**config.mk**
```make
export PLATFORM = ihp-sg13g2
export DESIGN_NAME = mips_avalon_mem_arbiter
export DESIGN_NICKNAME = d
export VERILOG_FILES = /design/src/rtl/mips_mem_pkg.sv /design/src/rtl/mips_stall_timer.sv /design/src/rtl/mips_avalon_mem_arbiter.sv
export SDC_FILE = /design/constraint.sdc
export NUM_CORES = 1
export LEC_CHECK = 0
export ABC_AREA = 1
export BUFFER_PORTS_ARGS = -buffer_cell sg13g2_buf_2
export CAP_MARGIN = 30
export CORE_UTILIZATION = 40
export DETAILED_ROUTE_END_ITERATION = 10
export PLACE_DENSITY = 0.71
export SLEW_MARGIN = 20
export SYNTH_ARGS = -nofsm -noshare
export SYNTH_HDL_FRONTEND = slang
export SYNTH_SLANG_ARGS = --single-unit
```
**constraint.sdc**
```tcl
create_clock -name clk -period 3.3 [get_ports clk]
set_input_delay 0.66 -clock clk [delete_from_list [all_inputs] [get_ports clk]]
set_output_delay 0.66 -clock clk [all_outputs]
set_load 0.05 [all_outputs]
```
**src/rtl/mips_mem_pkg.sv**
```systemverilog
// mips_mem_pkg: shared state type and constants for the Avalon memory arbiter
package mips_mem_pkg;
    typedef enum logic [1:0] {IDLE, WRITE, READ} arb_state_t;
    localparam logic [3:0]  BE_WORD         = 4'hF;
    localparam logic [31:0] WORD_ALIGN_MASK = 32'hFFFF_FFFC;
endpackage

```
**src/rtl/mips_stall_timer.sv**
```systemverilog
// mips_stall_timer: saturating stall counter with sticky timeout flag
// Ports: clk, rst (async active-low); clear restarts the count; stall counts one
//        cycle; enable gates the flag; err is the sticky timeout flag
module mips_stall_timer #(
    parameter int CNT_W          = 16,
    parameter int TIMEOUT_CYCLES = 1024
) (
    input  logic clk,
    input  logic rst,
    input  logic clear,
    input  logic stall,
    input  logic enable,
    output logic err
);
    logic [CNT_W-1:0] r_cnt;
    logic [CNT_W-1:0] w_next;
    assign w_next = (r_cnt == '1) ? r_cnt : r_cnt + CNT_W'(1);
    // The flag is raised on the edge where the count reaches the limit, so it is
    // visible immediately after the last allowed stall cycle.
    always_ff @(posedge clk or negedge rst) begin
        if (!rst) begin
            r_cnt <= '0;
            err   <= 1'b0;
        end else begin
            if (clear)
                r_cnt <= '0;
            else if (stall)
                r_cnt <= w_next;
            if (enable && stall && !clear && w_next == CNT_W'(TIMEOUT_CYCLES))
                err <= 1'b1;
        end
    end
endmodule

```
**src/rtl/mips_avalon_mem_arbiter.sv**
```systemverilog
// mips_avalon_mem_arbiter: serialises write-buffer drains and cache reads onto one Avalon-MM master
// Ports: clk, rst (async active-low); wb_* write-buffer head and its waitrequest;
//        rd_* cache read request, data and waitrequest; avm_* Avalon-MM master;
//        timeout_err sticky flag for a slave stalling too long
module mips_avalon_mem_arbiter
    import mips_mem_pkg::*;
#(
    parameter int TIMEOUT_CYCLES = 1024,
    parameter int CNT_W          = 16
) (
    input  logic        clk,
    input  logic        rst,
    input  logic [31:0] wb_addr,
    input  logic [31:0] wb_writedata,
    input  logic [3:0]  wb_byteenable,
    input  logic        wb_write,
    output logic        wb_waitrequest,
    input  logic [31:0] rd_addr,
    input  logic        rd_read,
    output logic [31:0] rd_readdata,
    output logic        rd_waitrequest,
    output logic [31:0] avm_address,
    output logic        avm_read,
    output logic        avm_write,
    output logic [31:0] avm_writedata,
    output logic [3:0]  avm_byteenable,
    input  logic [31:0] avm_readdata,
    input  logic        avm_waitrequest,
    output logic        timeout_err
);
    arb_state_t r_state;
    logic       w_start;
    logic       w_stall;
    assign w_start        = (r_state == IDLE) && (wb_write || rd_read);
    assign w_stall        = (r_state != IDLE) && avm_waitrequest;
    assign wb_waitrequest = !(r_state == WRITE && !avm_waitrequest);
    assign rd_waitrequest = !(r_state == READ && !avm_waitrequest);
    assign rd_readdata    = avm_readdata;
    // Writes win in IDLE so a read can never overtake an older buffered write.
    always_ff @(posedge clk or negedge rst) begin
        if (!rst) begin
            r_state        <= IDLE;
            avm_read       <= 1'b0;
            avm_write      <= 1'b0;
            avm_address    <= '0;
            avm_writedata  <= '0;
            avm_byteenable <= '0;
        end else begin
            case (r_state)
                IDLE: begin
                    if (wb_write) begin
                        avm_address    <= wb_addr & WORD_ALIGN_MASK;
                        avm_writedata  <= wb_writedata;
                        avm_byteenable <= wb_byteenable;
                        avm_write      <= 1'b1;
                        r_state        <= WRITE;
                    end else if (rd_read) begin
                        avm_address    <= rd_addr & WORD_ALIGN_MASK;
                        avm_byteenable <= BE_WORD;
                        avm_read       <= 1'b1;
                        r_state        <= READ;
                    end
                end
                WRITE: begin
                    if (!avm_waitrequest) begin
                        avm_write <= 1'b0;
                        r_state   <= IDLE;
                    end
                end
                READ: begin
                    if (!avm_waitrequest) begin
                        avm_read <= 1'b0;
                        r_state  <= IDLE;
                    end
                end
                default: r_state <= IDLE;
            endcase
        end
    end
    mips_stall_timer #(
        .CNT_W          (CNT_W),
        .TIMEOUT_CYCLES (TIMEOUT_CYCLES)
    ) u_timer (
        .clk    (clk),
        .rst    (rst),
        .clear  (w_start),
        .stall  (w_stall),
        .enable (TIMEOUT_CYCLES != 0),
        .err    (timeout_err)
    );
endmodule

```
* Yosys cells after proc, flatten, opt, wreduce, memory -nomap -nowiden
Index checks and enable logic that the tools add are counted.
W data, S select, Z words.
** Operators by class
- Add/sub/neg operators :: 1
- Equal/unequal tests :: 11
- Mux-type cells :: 17
- Reductions and logical operators :: 23
** Operators by type and width (number)
- $mux W32 :: 2
- $mux W16 :: 3
- $add A16 B1 Y16 const B :: 1
- $eq A16 B11 Y1 const B :: 1
- $eq A16 B16 Y1 const B :: 1
- $ne A2 B2 Y1 const B :: 6
- $reduce_bool A2 Y1 :: 5
- $mux W4 :: 2
- $logic_and A1 B1 Y1 :: 6
- $mux W2 :: 3
- $reduce_and A2 Y1 :: 3
- $logic_not A1 Y1 :: 4
- $mux W1 :: 4
- $pmux W1 S2 :: 2
- $pmux W2 S2 :: 1
- $reduce_and A4 Y1 :: 1
- $ne A3 B3 Y1 const B :: 1
- $reduce_and A3 Y1 :: 1
- $eq A2 B1 Y1 const B :: 1
- $eq A2 B2 Y1 const B :: 1
- $logic_not A2 Y1 :: 1
- $reduce_or A2 Y1 :: 1
- $logic_or A1 B1 Y1 :: 1
** Word-level totals
- Flip-flop bits (word level) :: 89
- Input bits :: 137
- Output and inout bits :: 105
- Logic and storage cells :: 60

* Depth between registers and ports, before layout
Gate-level depths: netlist of run 1.
- Depth in word-level cells :: 5
- Mapped depth :: 15
- Gate-level depth less buffers :: 15

* By module
From an unflattened synthesis of run 1, not the netlist that was laid out.
** Second synthesis, totals
- Cell total of the unflattened synthesis :: 440
- Area, all modules :: 7540.5 µm²
** Modules (own cells, without submodules)
- mips_avalon_mem_arbiter :: instances 1, cells an instance 312, area each 5800.5 µm², seq. area each 3429.2 µm²
- mips_stall_timer :: instances 1, cells an instance 128, area each 1740.0 µm², seq. area each 832.8 µm²

* Worst setup path before layout of run 1
No wires, ideal clock.
- Path kind :: reg2reg
- From :: register u_timer.r_cnt[0]
- To :: register u_timer.r_cnt[9]
- Setup time :: 0.117 ns
- Data arrival time :: 1.520 ns
- Data required time :: 3.183 ns
- Setup slack :: 1.662 ns
- Cell stages (with the launch flop) :: 14
- Buffers on the path :: 1
- Clock period less this slack :: 1.638 ns
- Cells stage by stage :: dfrbpq_1 nand2_2 nor3_2 nand3_1 nor3_2 nand3_1 nor3_2 nand3_1 nor2_2 nand2_2 buf_4 nand2_1 nand2_1 nand2_1
** On the way
- Longest elaborated chain between the ends :: 4
- Elaborated cells on any way between the ends :: 5
- Classes of those cells :: add/sub: 1; eq/ne: 1; mux: 3
** RTL lines
- from (decl) :: line mips_stall_timer.sv:15 : logic [CNT_W-1:0] r_cnt;
- from (signal assigned) :: line mips_stall_timer.sv:28 : r_cnt <= w_next;
- $add A16 B1 Y16 or $eq A16 B16 Y1 (tied branches) :: line mips_stall_timer.sv:17 : assign w_next = (r_cnt == '1) ? r_cnt : r_cnt + CNT_W'(1);
- $mux W16 (*) :: line mips_stall_timer.sv:17
- $mux W16 (*) :: line mips_stall_timer.sv:27 : else if (stall)
- $mux W16 (*) :: line mips_stall_timer.sv:25 : if (clear)
Mark *: on every way between the ends. The rest lies on a longest branch, timed or not. The select of a mux whose other input is x is not followed.
A chain may end at the register's enable or synchronous reset.

* Worst setup path after layout of run 1
- From :: register u_timer.r_cnt[0]
- To :: register u_timer.r_cnt[8]
The elaborated chain is that of the path after synthesis.

==> results of run 1 <==
worst max-delay path: cells and delay by family (launching register included):
family | cells | cell delay [ps]
AND/OR/NAND/NOR | 12 | 1590
flip-flops | 1 | 230
buffers and inverters | 1 | 170
per-stage QoR:
stage          worst slack [ps]    util
2_1_floorplan              1662       -
3_3_place_gp               1298  0.4975
3_5_place_dp               1234  0.4975
4_1_cts                    1195  0.5219
5_1_grt                   975.7  0.5219
6_report                   1205  0.5219
sequential cells by signal, indices dropped and copies added, names as in the netlist:
name and flops:
avm_write 1, avm_address 30, avm_read 1, r_state 2, avm_writedata 32, avm_byteenable 4, u_timer.r_cnt 16, u_timer.err 1
placed cells by master, fill, tap and decap left out, types with 6 or more instances in the layout:
cell / n
buf_2: 173
nand2_1: 100
dfrbpq_1: 87
o21ai_1: 65
buf_1: 39
nand2b_1: 37
inv_1: 36
mux2_1: 32
buf_8: 16
nor2_1: 7
xnor2_1: 6
per-layer routing:
| layer | GRT usage | up-vias | wire length (microns) | part of all wire |
|---|---|---|---|---|
| Metal5 | 0 | - | 0 | 0 |
| Metal3 | 0.1289 | 33 | 7733 | 0.48 |
| Metal4 | 0.0004586 | 0 | 160 | 0.010 |
| Metal2 | 0.1603 | 1488 | 8145 | 0.51 |
| Metal1 | - | 1851 | - | - |
logic make-up after synthesis:
kind of cell	count (synthesis)	synth area share
simple gates	164	0.1752
flops	87	0.5639
buf+inv	81	0.07417
compound gates	75	0.09167
mux	32	0.07681
xor+xnor	9	0.01728
other cells	1	0.0009602
final cells by class:
type / instances / area share
sequential: 87 / 0.4512
clock inverter: 9 / 0.005186
multi-input combinational: 280 / 0.2889
tie: 2 / 0.001537
inverter: 27 / 0.01556
timing repair buffer: 212 / 0.1961
clock buffer: 17 / 0.04149
power groups by stage:
stage	combinational, mW	sequential [mW]	clock (mW)
finish	1.58	2.16	0.641
global route	1.68	2.19	0.705
CTS	1.60	2.16	0.659
detailed placement	1.60	2.17	0
global placement	1.58	2.16	0
floorplan	0.472	2.81	0
cell usage after synthesis, drive strengths merged:
cell	n	area share
xor2	3	0.0058
a21o	1	0.0017
a21oi	4	0.0048
mux2	32	0.077
nor3	8	0.012
nor2	8	0.0082
inv	27	0.019
nand2b	37	0.044
nand2	104	0.10
o21ai	65	0.078
xnor2	6	0.012
tielo	1	0.00096
nor2b	3	0.0036
nand3	4	0.0048
buf	54	0.055
a22oi	5	0.0072
dfrbpq	87	0.56
path summary, 6_finish.rpt:
kind | depth (start not counted) | slack, ps | end | startpoint
max | 13 | 1200 | u_timer.r_cnt[8] | u_timer.r_cnt[0]
min in group asynchronous | 1 | 530 | avm_address[22] | rst
max reg2reg | 13 | 1200 | u_timer.r_cnt[8] | u_timer.r_cnt[0]
min | 2 | 290 | u_timer.err | u_timer.err
max in group asynchronous | 5 | 1910 | avm_writedata[20] | rst
min reg2reg | 2 | 290 | u_timer.err | u_timer.err
==> results by group, run 1 <==
Critical path
  • Crit Path Category: flop to flop
  • Arr. time, crit path: 2310 ps
  • CP peak stage delay: 230 ps
  • Crit. End Element: flop
  • CP required: 3510 ps
  • Cell Chain, Critical Path: nand2_2 -> nor3_2 -> nand3_1 -> nor3_2 -> nand3_1 -> nor3_2 -> nand3_1 -> nor2_2 -> nand2_2 -> buf_1 -> nand2b_1 -> nand2_1 -> nand2_1
  • Max stage delay cell, worst path: dfrbpq_1
  • Crit path max fanout: 8
  • Startpoint Class: flop

Global routing
  • Largest net degree at the start of global routing: 17
  • Vias in the first global route: 3742
  • Initial antenna violation count: 0
  • Total gr overflow: 0
  • First-pass GRT wire length: 24.04 mm
  • Gr usage total: 0.07178

Timing
  • Fin. Hold Viols: 0
  • Max-slew headroom: 0.8528
  • Max-fanout violation count: 1
  • Min Hold Slack: 288.0 ps
  • Final setup fails: 0
  • Slew Limit Fails: 0
  • Clock Skew: 3.144 ps
  • Fmax: 477.2 MHz
  • Worst Max-Slew Pin Slew: 369.0 ps
  • Final worst path period share: 0.6350
  • Fin crit period: 2095 ps
  • Sum Neg Setup Slack: 0 ps
  • RSZ-0062 raised after global routing: false

Clocking
  • CTS tree: done
  • # hold bufs at CTS: 0
  • Clock Latency Late Sink: 330 ps
  • Clk sink count: 87
  • Worst-path clk slew: 40 ps
  • Number of gates resized after cts: 0
  • Cts bufs inserted: 17
  • Number of H-tree levels: 4
  • Root Driver: buf_4
  • Clock Tree Buf Depth: 2
  • Post-CTS setup buffer count: 0

Pwr
  • Power density over the cells: 463.4 nW/um^2
  • Sw power: 1.495 mW
  • Clock power frac: 0.146
  • Total Power: 4.377 mW
  • Flop pwr share: 0.492
  • Sw Ratio: 0.3415
  • Pleak: 602.0 nW
  • Peak supply drop: 4.591 mV
  • Internal: 2.882 mW
  • Logic pwr share: 0.361

Synthesis
  • Sequential fraction of the synthesis area: 0.5639
  • Mapped Cells: 449
  • Synth warn: 1
  • Synthesized area: 7559 sq um
  • Number of distinct library cells after synthesis: 21
  • Mean Syn Cell Area: 16.83 sq um
  • Register bit total from synthesis: 87

Placement
  • DP HPWL: 13.30 mm
  • Placer Congestion: 0.6137
  • Area after DPL: 9005 sq um
  • Inst Count DP: 608
  • IO buf count: 171

Run status
  • Status: finished with violations
  • Failing checks: fanout limit

Job
  • Max-cap violations: 0

Floorplan
  • Row count: 35
  • I/O pin cnt: 242
  • Starting density of the core: 0.4176
  • Tap Count: 0
  • Die W: 172.5 microns
  • Die Ht: 172.5 microns
  • Die footprint: 29740 sq um
  • Core area: 18100 sq um

Final layout
  • Fillers: 1015
  • Diode count: 0
  • Layout Cells excl Fill: 634
  • Fin area: 9446 sq um
  • Nets: 764
  • Multi-input logic area: 2729 sq um
  • Reg area: 4262 sq um
  • Share of layout cells above drive strength 1: 0.3123
  • Area Overhead vs Synth: 24.96%

Detailed routing
  • Via density: 5.319
  • Avg WL per Cell: 25.30 microns
  • Drt first pass iters: 4
  • DR iter-0 viols: 122
  • Residual DRC: 0
  • ANT nets after route: 0
  • Vias post-DR: 3372
  • Final WL: 16.04 mm

Hold path
  • Hold Path Class: flop to flop
Power figures use the tool's default switching activity.
==> inputs of run 2 (changes only) <==
==> constraint.sdc (replaced) <==
create_clock -name clk -period 2.1 [get_ports clk]
set_input_delay 0.42 -clock clk [delete_from_list [all_inputs] [get_ports clk]]
set_output_delay 0.42 -clock clk [all_outputs]
set_load 0.05 [all_outputs]
==> results by group, run 2 (synthesis results as in run 1) <==
Detailed routing
  • Drt first pass iters: 4 (unchanged)
  • Residual DRC: 0 (unchanged)
  • Vias post-DR: 3445 (+2.2%)
  • DR iter-0 viols: 108 (-11%)
  • Avg WL per Cell: 25.43 microns (+0.53%)
  • Via density: 5.349 (+0.58%)
  • ANT nets after route: 0 (unchanged)
  • Final WL: 16.38 mm (+2.1%)

Global routing
  • Total gr overflow: 0 (unchanged)
  • Vias in the first global route: 3699 (-1.1%)
  • Largest net degree at the start of global routing: 17 (unchanged)
  • Initial antenna violation count: 0 (unchanged)
  • First-pass GRT wire length: 24.25 mm (+0.87%)
  • Gr usage total: 0.07282 (+0.001044)

Timing
  • Fin crit period: 1821 ps (-274.8 ps)
  • Fin. Hold Viols: 0 (unchanged)
  • PnR worst setup slack: 279.4 ps (-925.2 ps)
  • Final worst path period share: 0.8670 (+0.2320)
  • Clock Skew: 3.892 ps (+0.7484 ps)
  • Final setup fails: 0 (unchanged)
  • Max-fanout violation count: 1 (unchanged)
  • RSZ-0062 raised after global routing: false
  • Slew Limit Fails: 0 (unchanged)
  • Fmax: 549.3 MHz (+15%)
  • Max-slew headroom: 0.8862 (+0.03338)
  • Sum Neg Setup Slack: 0 ps (unchanged)
  • Worst Max-Slew Pin Slew: 285.3 ps (-83.71 ps)

Clocking
  • # hold bufs at CTS: 0 (unchanged)
  • Cts bufs inserted: 17 (unchanged)
  • Worst-path clk slew: 40 ps (about the same)
  • Clock Tree Buf Depth: 2 (unchanged)
  • Clock Latency Late Sink: 330 ps (about the same)
  • Number of gates resized after cts: 0 (unchanged)
  • Post-CTS setup buffer count: 0 (unchanged)
  • Root Driver: buf_4
  • Clk sink count: 87 (unchanged)
  • CTS tree: done
  • Number of H-tree levels: 4 (unchanged)

Placement
  • DP HPWL: 13.71 mm (+3.1%)
  • Inst Count DP: 618 (+1.6%)
  • IO buf count: 171 (unchanged)
  • Place WS: 308.6 ps (-925.7 ps)
  • Placer Congestion: 0.6055 (-1.3%)

Final layout
  • Layout Cells excl Fill: 644 (+1.6%)
  • Core Util, Final: 0.5259 (+0.004010)
  • Area Overhead vs Synth: 25.92%
  • Commonest non-fill, non-tap cells in the layout: 173 x buf_2, 100 x nand2_1, 87 x dfrbpq_1
  • Share of layout cells above drive strength 1: 0.3075 (-0.004849)
  • Nets: 774 (+1.3%)
  • Diode count: 0 (unchanged)
  • Commonest non-fill, non-tap cell in the layout: buf_2
  • Most flops, register: avm_writedata
  • Max FFs per register: 32 (unchanged)
  • Largest registers: avm_writedata (32), avm_address (30), u_timer.r_cnt (16)

Floorplan
  • Die Ht: 172.5 microns (unchanged)
  • Die footprint: 29740 sq um (unchanged)
  • Core area: 18100 sq um (unchanged)
  • Tap Count: 0 (unchanged)
  • Die W: 172.5 microns (unchanged)
  • Row count: 35 (unchanged)
  • Starting density of the core: 0.4176 (unchanged)
  • I/O pin cnt: 242 (unchanged)

Critical path
  • CP required: 2320 ps (-1190 ps)
  • Crit path launch: u_timer.r_cnt[0]
  • Startpoint Class: flop
  • Arr. time, crit path: 2040 ps (-270 ps)
  • Crit Path Category: flop to flop
  • Crit path max fanout: 6 (-2)
  • FF-to-FF Start: u_timer.r_cnt[0]
  • Crit. End Element: flop
  • FF-to-FF setup slack: 280 ps (-930 ps)

Pwr
  • Pleak: 595.9 nW (-1.0%)
  • Peak supply drop: 6.487 mV (+41%)
  • Total Power: 6.910 mW (+58%)
  • Power density over the cells: 726.0 nW/um^2 (+57%)

Run status
  • Status: finished with violations
  • Failing checks: fanout limit

Hold path
  • Hold Path Class: input port to flop
  • Hold_sp: wb_byteenable[3]

Job
  • Max-cap violations: 0 (unchanged)
run 2: changes by cell type in the layout (fill, tap and decap cells not counted), sizes merged:
cell / delta
buf: +10
run 2: area by class of cell:
type	instances	area, sq um
fill	1033	8580
sequential	87	4262
multi-input combinational	280	2729
timing repair buffer	222	1925
clock buffer	17	391.9
inverter	27	147.0
clock inverter	9	48.99
tie	2	14.52
run 2: worst paths after layout:
| check | to | depth (start not counted) |
|---|---|---|
| max reg2reg | u_timer.r_cnt[8] | 13 |
| min reg2reg | u_timer.err | 2 |
| max in group asynchronous | avm_writedata[28] | 3 |
| min | avm_byteenable[3] | 3 |
| min in group asynchronous | u_timer.r_cnt[13] | 2 |
| max | u_timer.r_cnt[8] | 13 |
run 2: where the power goes:
part	switching (mW)	total [mW]	internal (mW)
registers	0.232	3.39	3.16
logic	1.72	2.52	0.794
clock network	0.416	1.00	0.587
total	2.37	6.91	4.54
run 2: stage by stage:
stage	area (sq um)	hold WS, ps
floorplan	7566	271.4
global placement	9077	274.3
detailed placement	9077	279.9
CTS	9518	249.0
global route	9518	235.4
finish	9518	263.3
run 2: metal layers:
metal   vias up  track usage  wire (microns)
Metal1     1876            -               -
Metal2     1523       0.1663            8322
Metal3       46       0.1279            7858
Metal4        0    0.0004586             198
Metal5        -            0               0
run 2: worst max-delay path, stage by stage (launching register included):
cell and delay (ps):
dfrbpq_1 220, nand2_2 90, nor3_2 100, nand3_1 120, nor3_2 130, nand3_1 210
nor3_2 190, nand3_1 150, nor2_2 100, nand2_2 110, buf_2 140, nand2b_1 50
nand2_1 50, nand2_1 40
==> inputs of run 3 (changes only) <==
--- a/config.mk
+++ b/config.mk
@@ -8,9 +8,11 @@
 export ABC_AREA = 1
 export BUFFER_PORTS_ARGS = -buffer_cell sg13g2_buf_2
 export CAP_MARGIN = 30
-export CORE_UTILIZATION = 40
+export CELL_PAD_IN_SITES_DETAIL_PLACEMENT = 0
+export CELL_PAD_IN_SITES_GLOBAL_PLACEMENT = 1
+export CORE_UTILIZATION = 35
 export DETAILED_ROUTE_END_ITERATION = 10
-export PLACE_DENSITY = 0.71
+export PLACE_DENSITY_LB_ADDON = 0.1
 export SLEW_MARGIN = 20
 export SYNTH_ARGS = -nofsm -noshare
 export SYNTH_HDL_FRONTEND = slang
==> results by group, run 3 (synthesis results as in run 1) <==
Critical path
  • Reg2reg path depth: 13 (unchanged)
  • FF-to-FF Start: u_timer.r_cnt[0]
  • Cell Chain, Critical Path: nand2_2 -> nor3_2 -> nand3_1 -> nor3_2 -> nand3_1 -> nor3_2 -> nand3_1 -> nor2_2 -> nand2_2 -> buf_2 -> nand2b_1 -> nand2_1 -> nand2_1
  • Crit path max-delay family: simple AND/OR/NAND/NOR gates
  • Max stage delay cell, worst path: dfrbpq_1
  • Crit. End Element: flop
  • RR Endpoint: u_timer.r_cnt[6]
  • Worst path bufs/invs: 1 (unchanged)
  • Crit path max fanout: 8 (+2)
  • CP peak stage delay: 220 ps (about the same)
  • CP required: 2280 ps (-40 ps)
  • FF-to-FF setup slack: 250 ps (-30 ps)
  • Arr. time, crit path: 2030 ps (about the same)
  • Crit Path Category: flop to flop
  • Startpoint Class: flop

Clocking
  • Worst-path clk slew: 30 ps (about the same)
  • Root Driver: buf_8
  • # hold bufs at CTS: 0 (unchanged)
  • Post-CTS setup buffer count: 0 (unchanged)
  • CTS tree: done
  • Clk sink count: 87 (unchanged)
  • Clock Tree Buf Depth: 2 (unchanged)
  • Number of H-tree levels: 4 (unchanged)
  • Number of gates resized after cts: 0 (unchanged)
  • Cts bufs inserted: 17 (unchanged)
  • Clock Latency Late Sink: 290 ps (-40 ps)

Floorplan
  • Core area: 21030 sq um (+16%)
  • Die W: 182.0 microns (+5.5%)
  • Row count: 38 (+8.6%)
  • Die footprint: 33110 sq um (+11%)
  • Tap Count: 0 (unchanged)
  • I/O pin cnt: 242 (unchanged)
  • Starting density of the core: 0.3594 (-0.05820)
  • Die Ht: 182.0 microns (+5.5%)

Final layout
  • Max FFs per register: 32 (unchanged)
  • Most flops, register: avm_writedata
  • Largest registers: avm_writedata (32), avm_address (30), u_timer.r_cnt (16)
  • Commonest non-fill, non-tap cells in the layout: 173 x buf_2, 100 x nand2_1, 87 x dfrbpq_1
  • Commonest non-fill, non-tap cell in the layout: buf_2
  • Diode count: 0 (unchanged)
  • Share of layout cells above drive strength 1: 0.3084 (+0.0009578)
  • Fillers: 1280 (+24%)
  • Nets: 772 (-0.26%)
  • Area Overhead vs Synth: 30.46%
  • Fin area: 9861 sq um (+3.6%)
  • Multi-input logic area: 2729 sq um (unchanged)
  • Reg area: 4262 sq um (unchanged)

Timing
  • Fin crit period: 1851 ps (+30.35 ps)
  • Sum Neg Setup Slack: 0 ps (unchanged)
  • Max-slew headroom: 0.8901 (+0.003924)
  • Fin. Hold Viols: 0 (unchanged)
  • RSZ-0062 raised after global routing: false
  • Final setup fails: 0 (unchanged)
  • Min Hold Slack: 283.3 ps (+20.03 ps)
  • Slew Limit Fails: 0 (unchanged)
  • Clock Skew: 5.789 ps (+1.896 ps)
  • Fmax: 540.3 MHz (-1.6%)
  • Worst Max-Slew Pin Slew: 275.5 ps (-9.838 ps)
  • Max-fanout violation count: 1 (unchanged)
  • Final worst path period share: 0.8814 (+0.01445)

Detailed routing
  • Vias post-DR: 3382 (-1.8%)
  • Avg WL per Cell: 26.21 microns (+3.0%)
  • ANT nets after route: 0 (unchanged)
  • WL Metal3: 7.712 mm (-1.9%)
  • Residual DRC: 0 (unchanged)
  • Drt first pass iters: 4 (unchanged)
  • Metal4 WL: 70 microns (-65%)
  • Via density: 5.268 (-1.5%)
  • Wl on Metal2: 9.043 mm (+8.7%)
  • DR iter-0 viols: 80 (-26%)
  • Final WL: 16.83 mm (+2.7%)

Placement
  • DP HPWL: 13.93 mm (+1.6%)
  • Placer Congestion: 0.5708 (-5.7%)
  • Area after DPL: 9063 sq um (-0.16%)
  • IO buf count: 171 (unchanged)

Pwr
  • Logic pwr share: 0.331 (-0.033)
  • Power density over the cells: 766.1 nW/um^2 (+5.5%)
  • Flop pwr share: 0.448 (-0.043)
  • Sw power: 2.455 mW (+3.6%)
  • Clock power frac: 0.222 (+0.077)
  • Pleak: 757.5 nW (+27%)
  • Peak supply drop: 20.98 mV (+220%)
  • Sw Ratio: 0.3249 (-0.01802)
  • Internal: 5.100 mW (+12%)

Hold path
  • Hold Path End: u_timer.err
  • Hold_sp: u_timer.err
  • Hold Path Class: flop to flop
  • Hold Crit Depth: 2 (-1)

Run status
  • Failing checks: fanout limit
  • Status: finished with violations

Global routing
  • Initial antenna violation count: 0 (unchanged)
  • First-pass GRT wire length: 25.78 mm (+6.3%)
  • Total gr overflow: 0 (unchanged)
  • Gr usage total: 0.06954 (-0.003287)
  • Vias in the first global route: 3856 (+4.2%)
  • Largest net degree at the start of global routing: 17 (unchanged)

Job
  • Max-cap violations: 0 (unchanged)
-- run 3: changes by cell type in the layout (fill, tap and decap cells not counted), sizes merged --
cell  previous run  this run
buf            239       237
-- run 3: final cells by class --
class / count / share of cell area
Sequential cell: 87 / 0.4322
Multi-Input combinational cell: 280 / 0.2767
Clock inverter: 9 / 0.004968
Clock buffer: 17 / 0.07599
Tie cell: 2 / 0.001472
Inverter: 27 / 0.01490
Timing Repair Buffer: 220 / 0.1937
-- run 3: power by group through the flow --
stage | sequential [mW] | combinational (mW) | clock (mW)
after floorplan | 4.41 | 0.741 | 0
after global placement | 3.39 | 2.53 | 0
after detailed placement | 3.40 | 2.54 | 0
after CTS | 3.39 | 2.54 | 1.71
after global routing | 3.45 | 2.67 | 1.78
final | 3.38 | 2.50 | 1.67
-- run 3: worst min-delay path, stage by stage (launching register included) --
cell and delay (ps):
dfrbpq_1 170, inv_1 30, nand2_1 40
-- run 3: routing by layer --
layer,global-route usage,vias up,share of wire
Metal5,0,-,0
Metal2,0.1656,1489,0.54
Metal3,0.1168,21,0.46
Metal1,-,1872,-
Metal4,0.0008152,0,0.0042
-- run 3: stage by stage --
step | instances | total power, mW | setup slack [ps] | utilization
after floorplan | 450 | 5.153 | 462.3 | -
final | 642 | 7.555 | 249.0 | 0.4689
after global routing | 642 | 7.900 | 12.62 | 0.4689
after detailed placement | 616 | 5.944 | 239.7 | 0.4310
after global placement | 616 | 5.922 | 261.1 | 0.4310
after CTS | 642 | 7.639 | 224.7 | 0.4689
-- run 3: worst max-delay path by stage --
stage,depth (start not counted),slack (ps),start,endpoint
6_report,13,250,u_timer.r_cnt[0],u_timer.r_cnt[6]
5_1_grt,13,10,u_timer.r_cnt[0],u_timer.r_cnt[6]
4_1_cts,13,220,u_timer.r_cnt[0],u_timer.r_cnt[6]
3_5_place_dp,13,240,u_timer.r_cnt[0],u_timer.r_cnt[6]
3_3_place_gp,13,260,u_timer.r_cnt[0],u_timer.r_cnt[6]
2_1_floorplan,13,460,u_timer.r_cnt[0],u_timer.r_cnt[9]
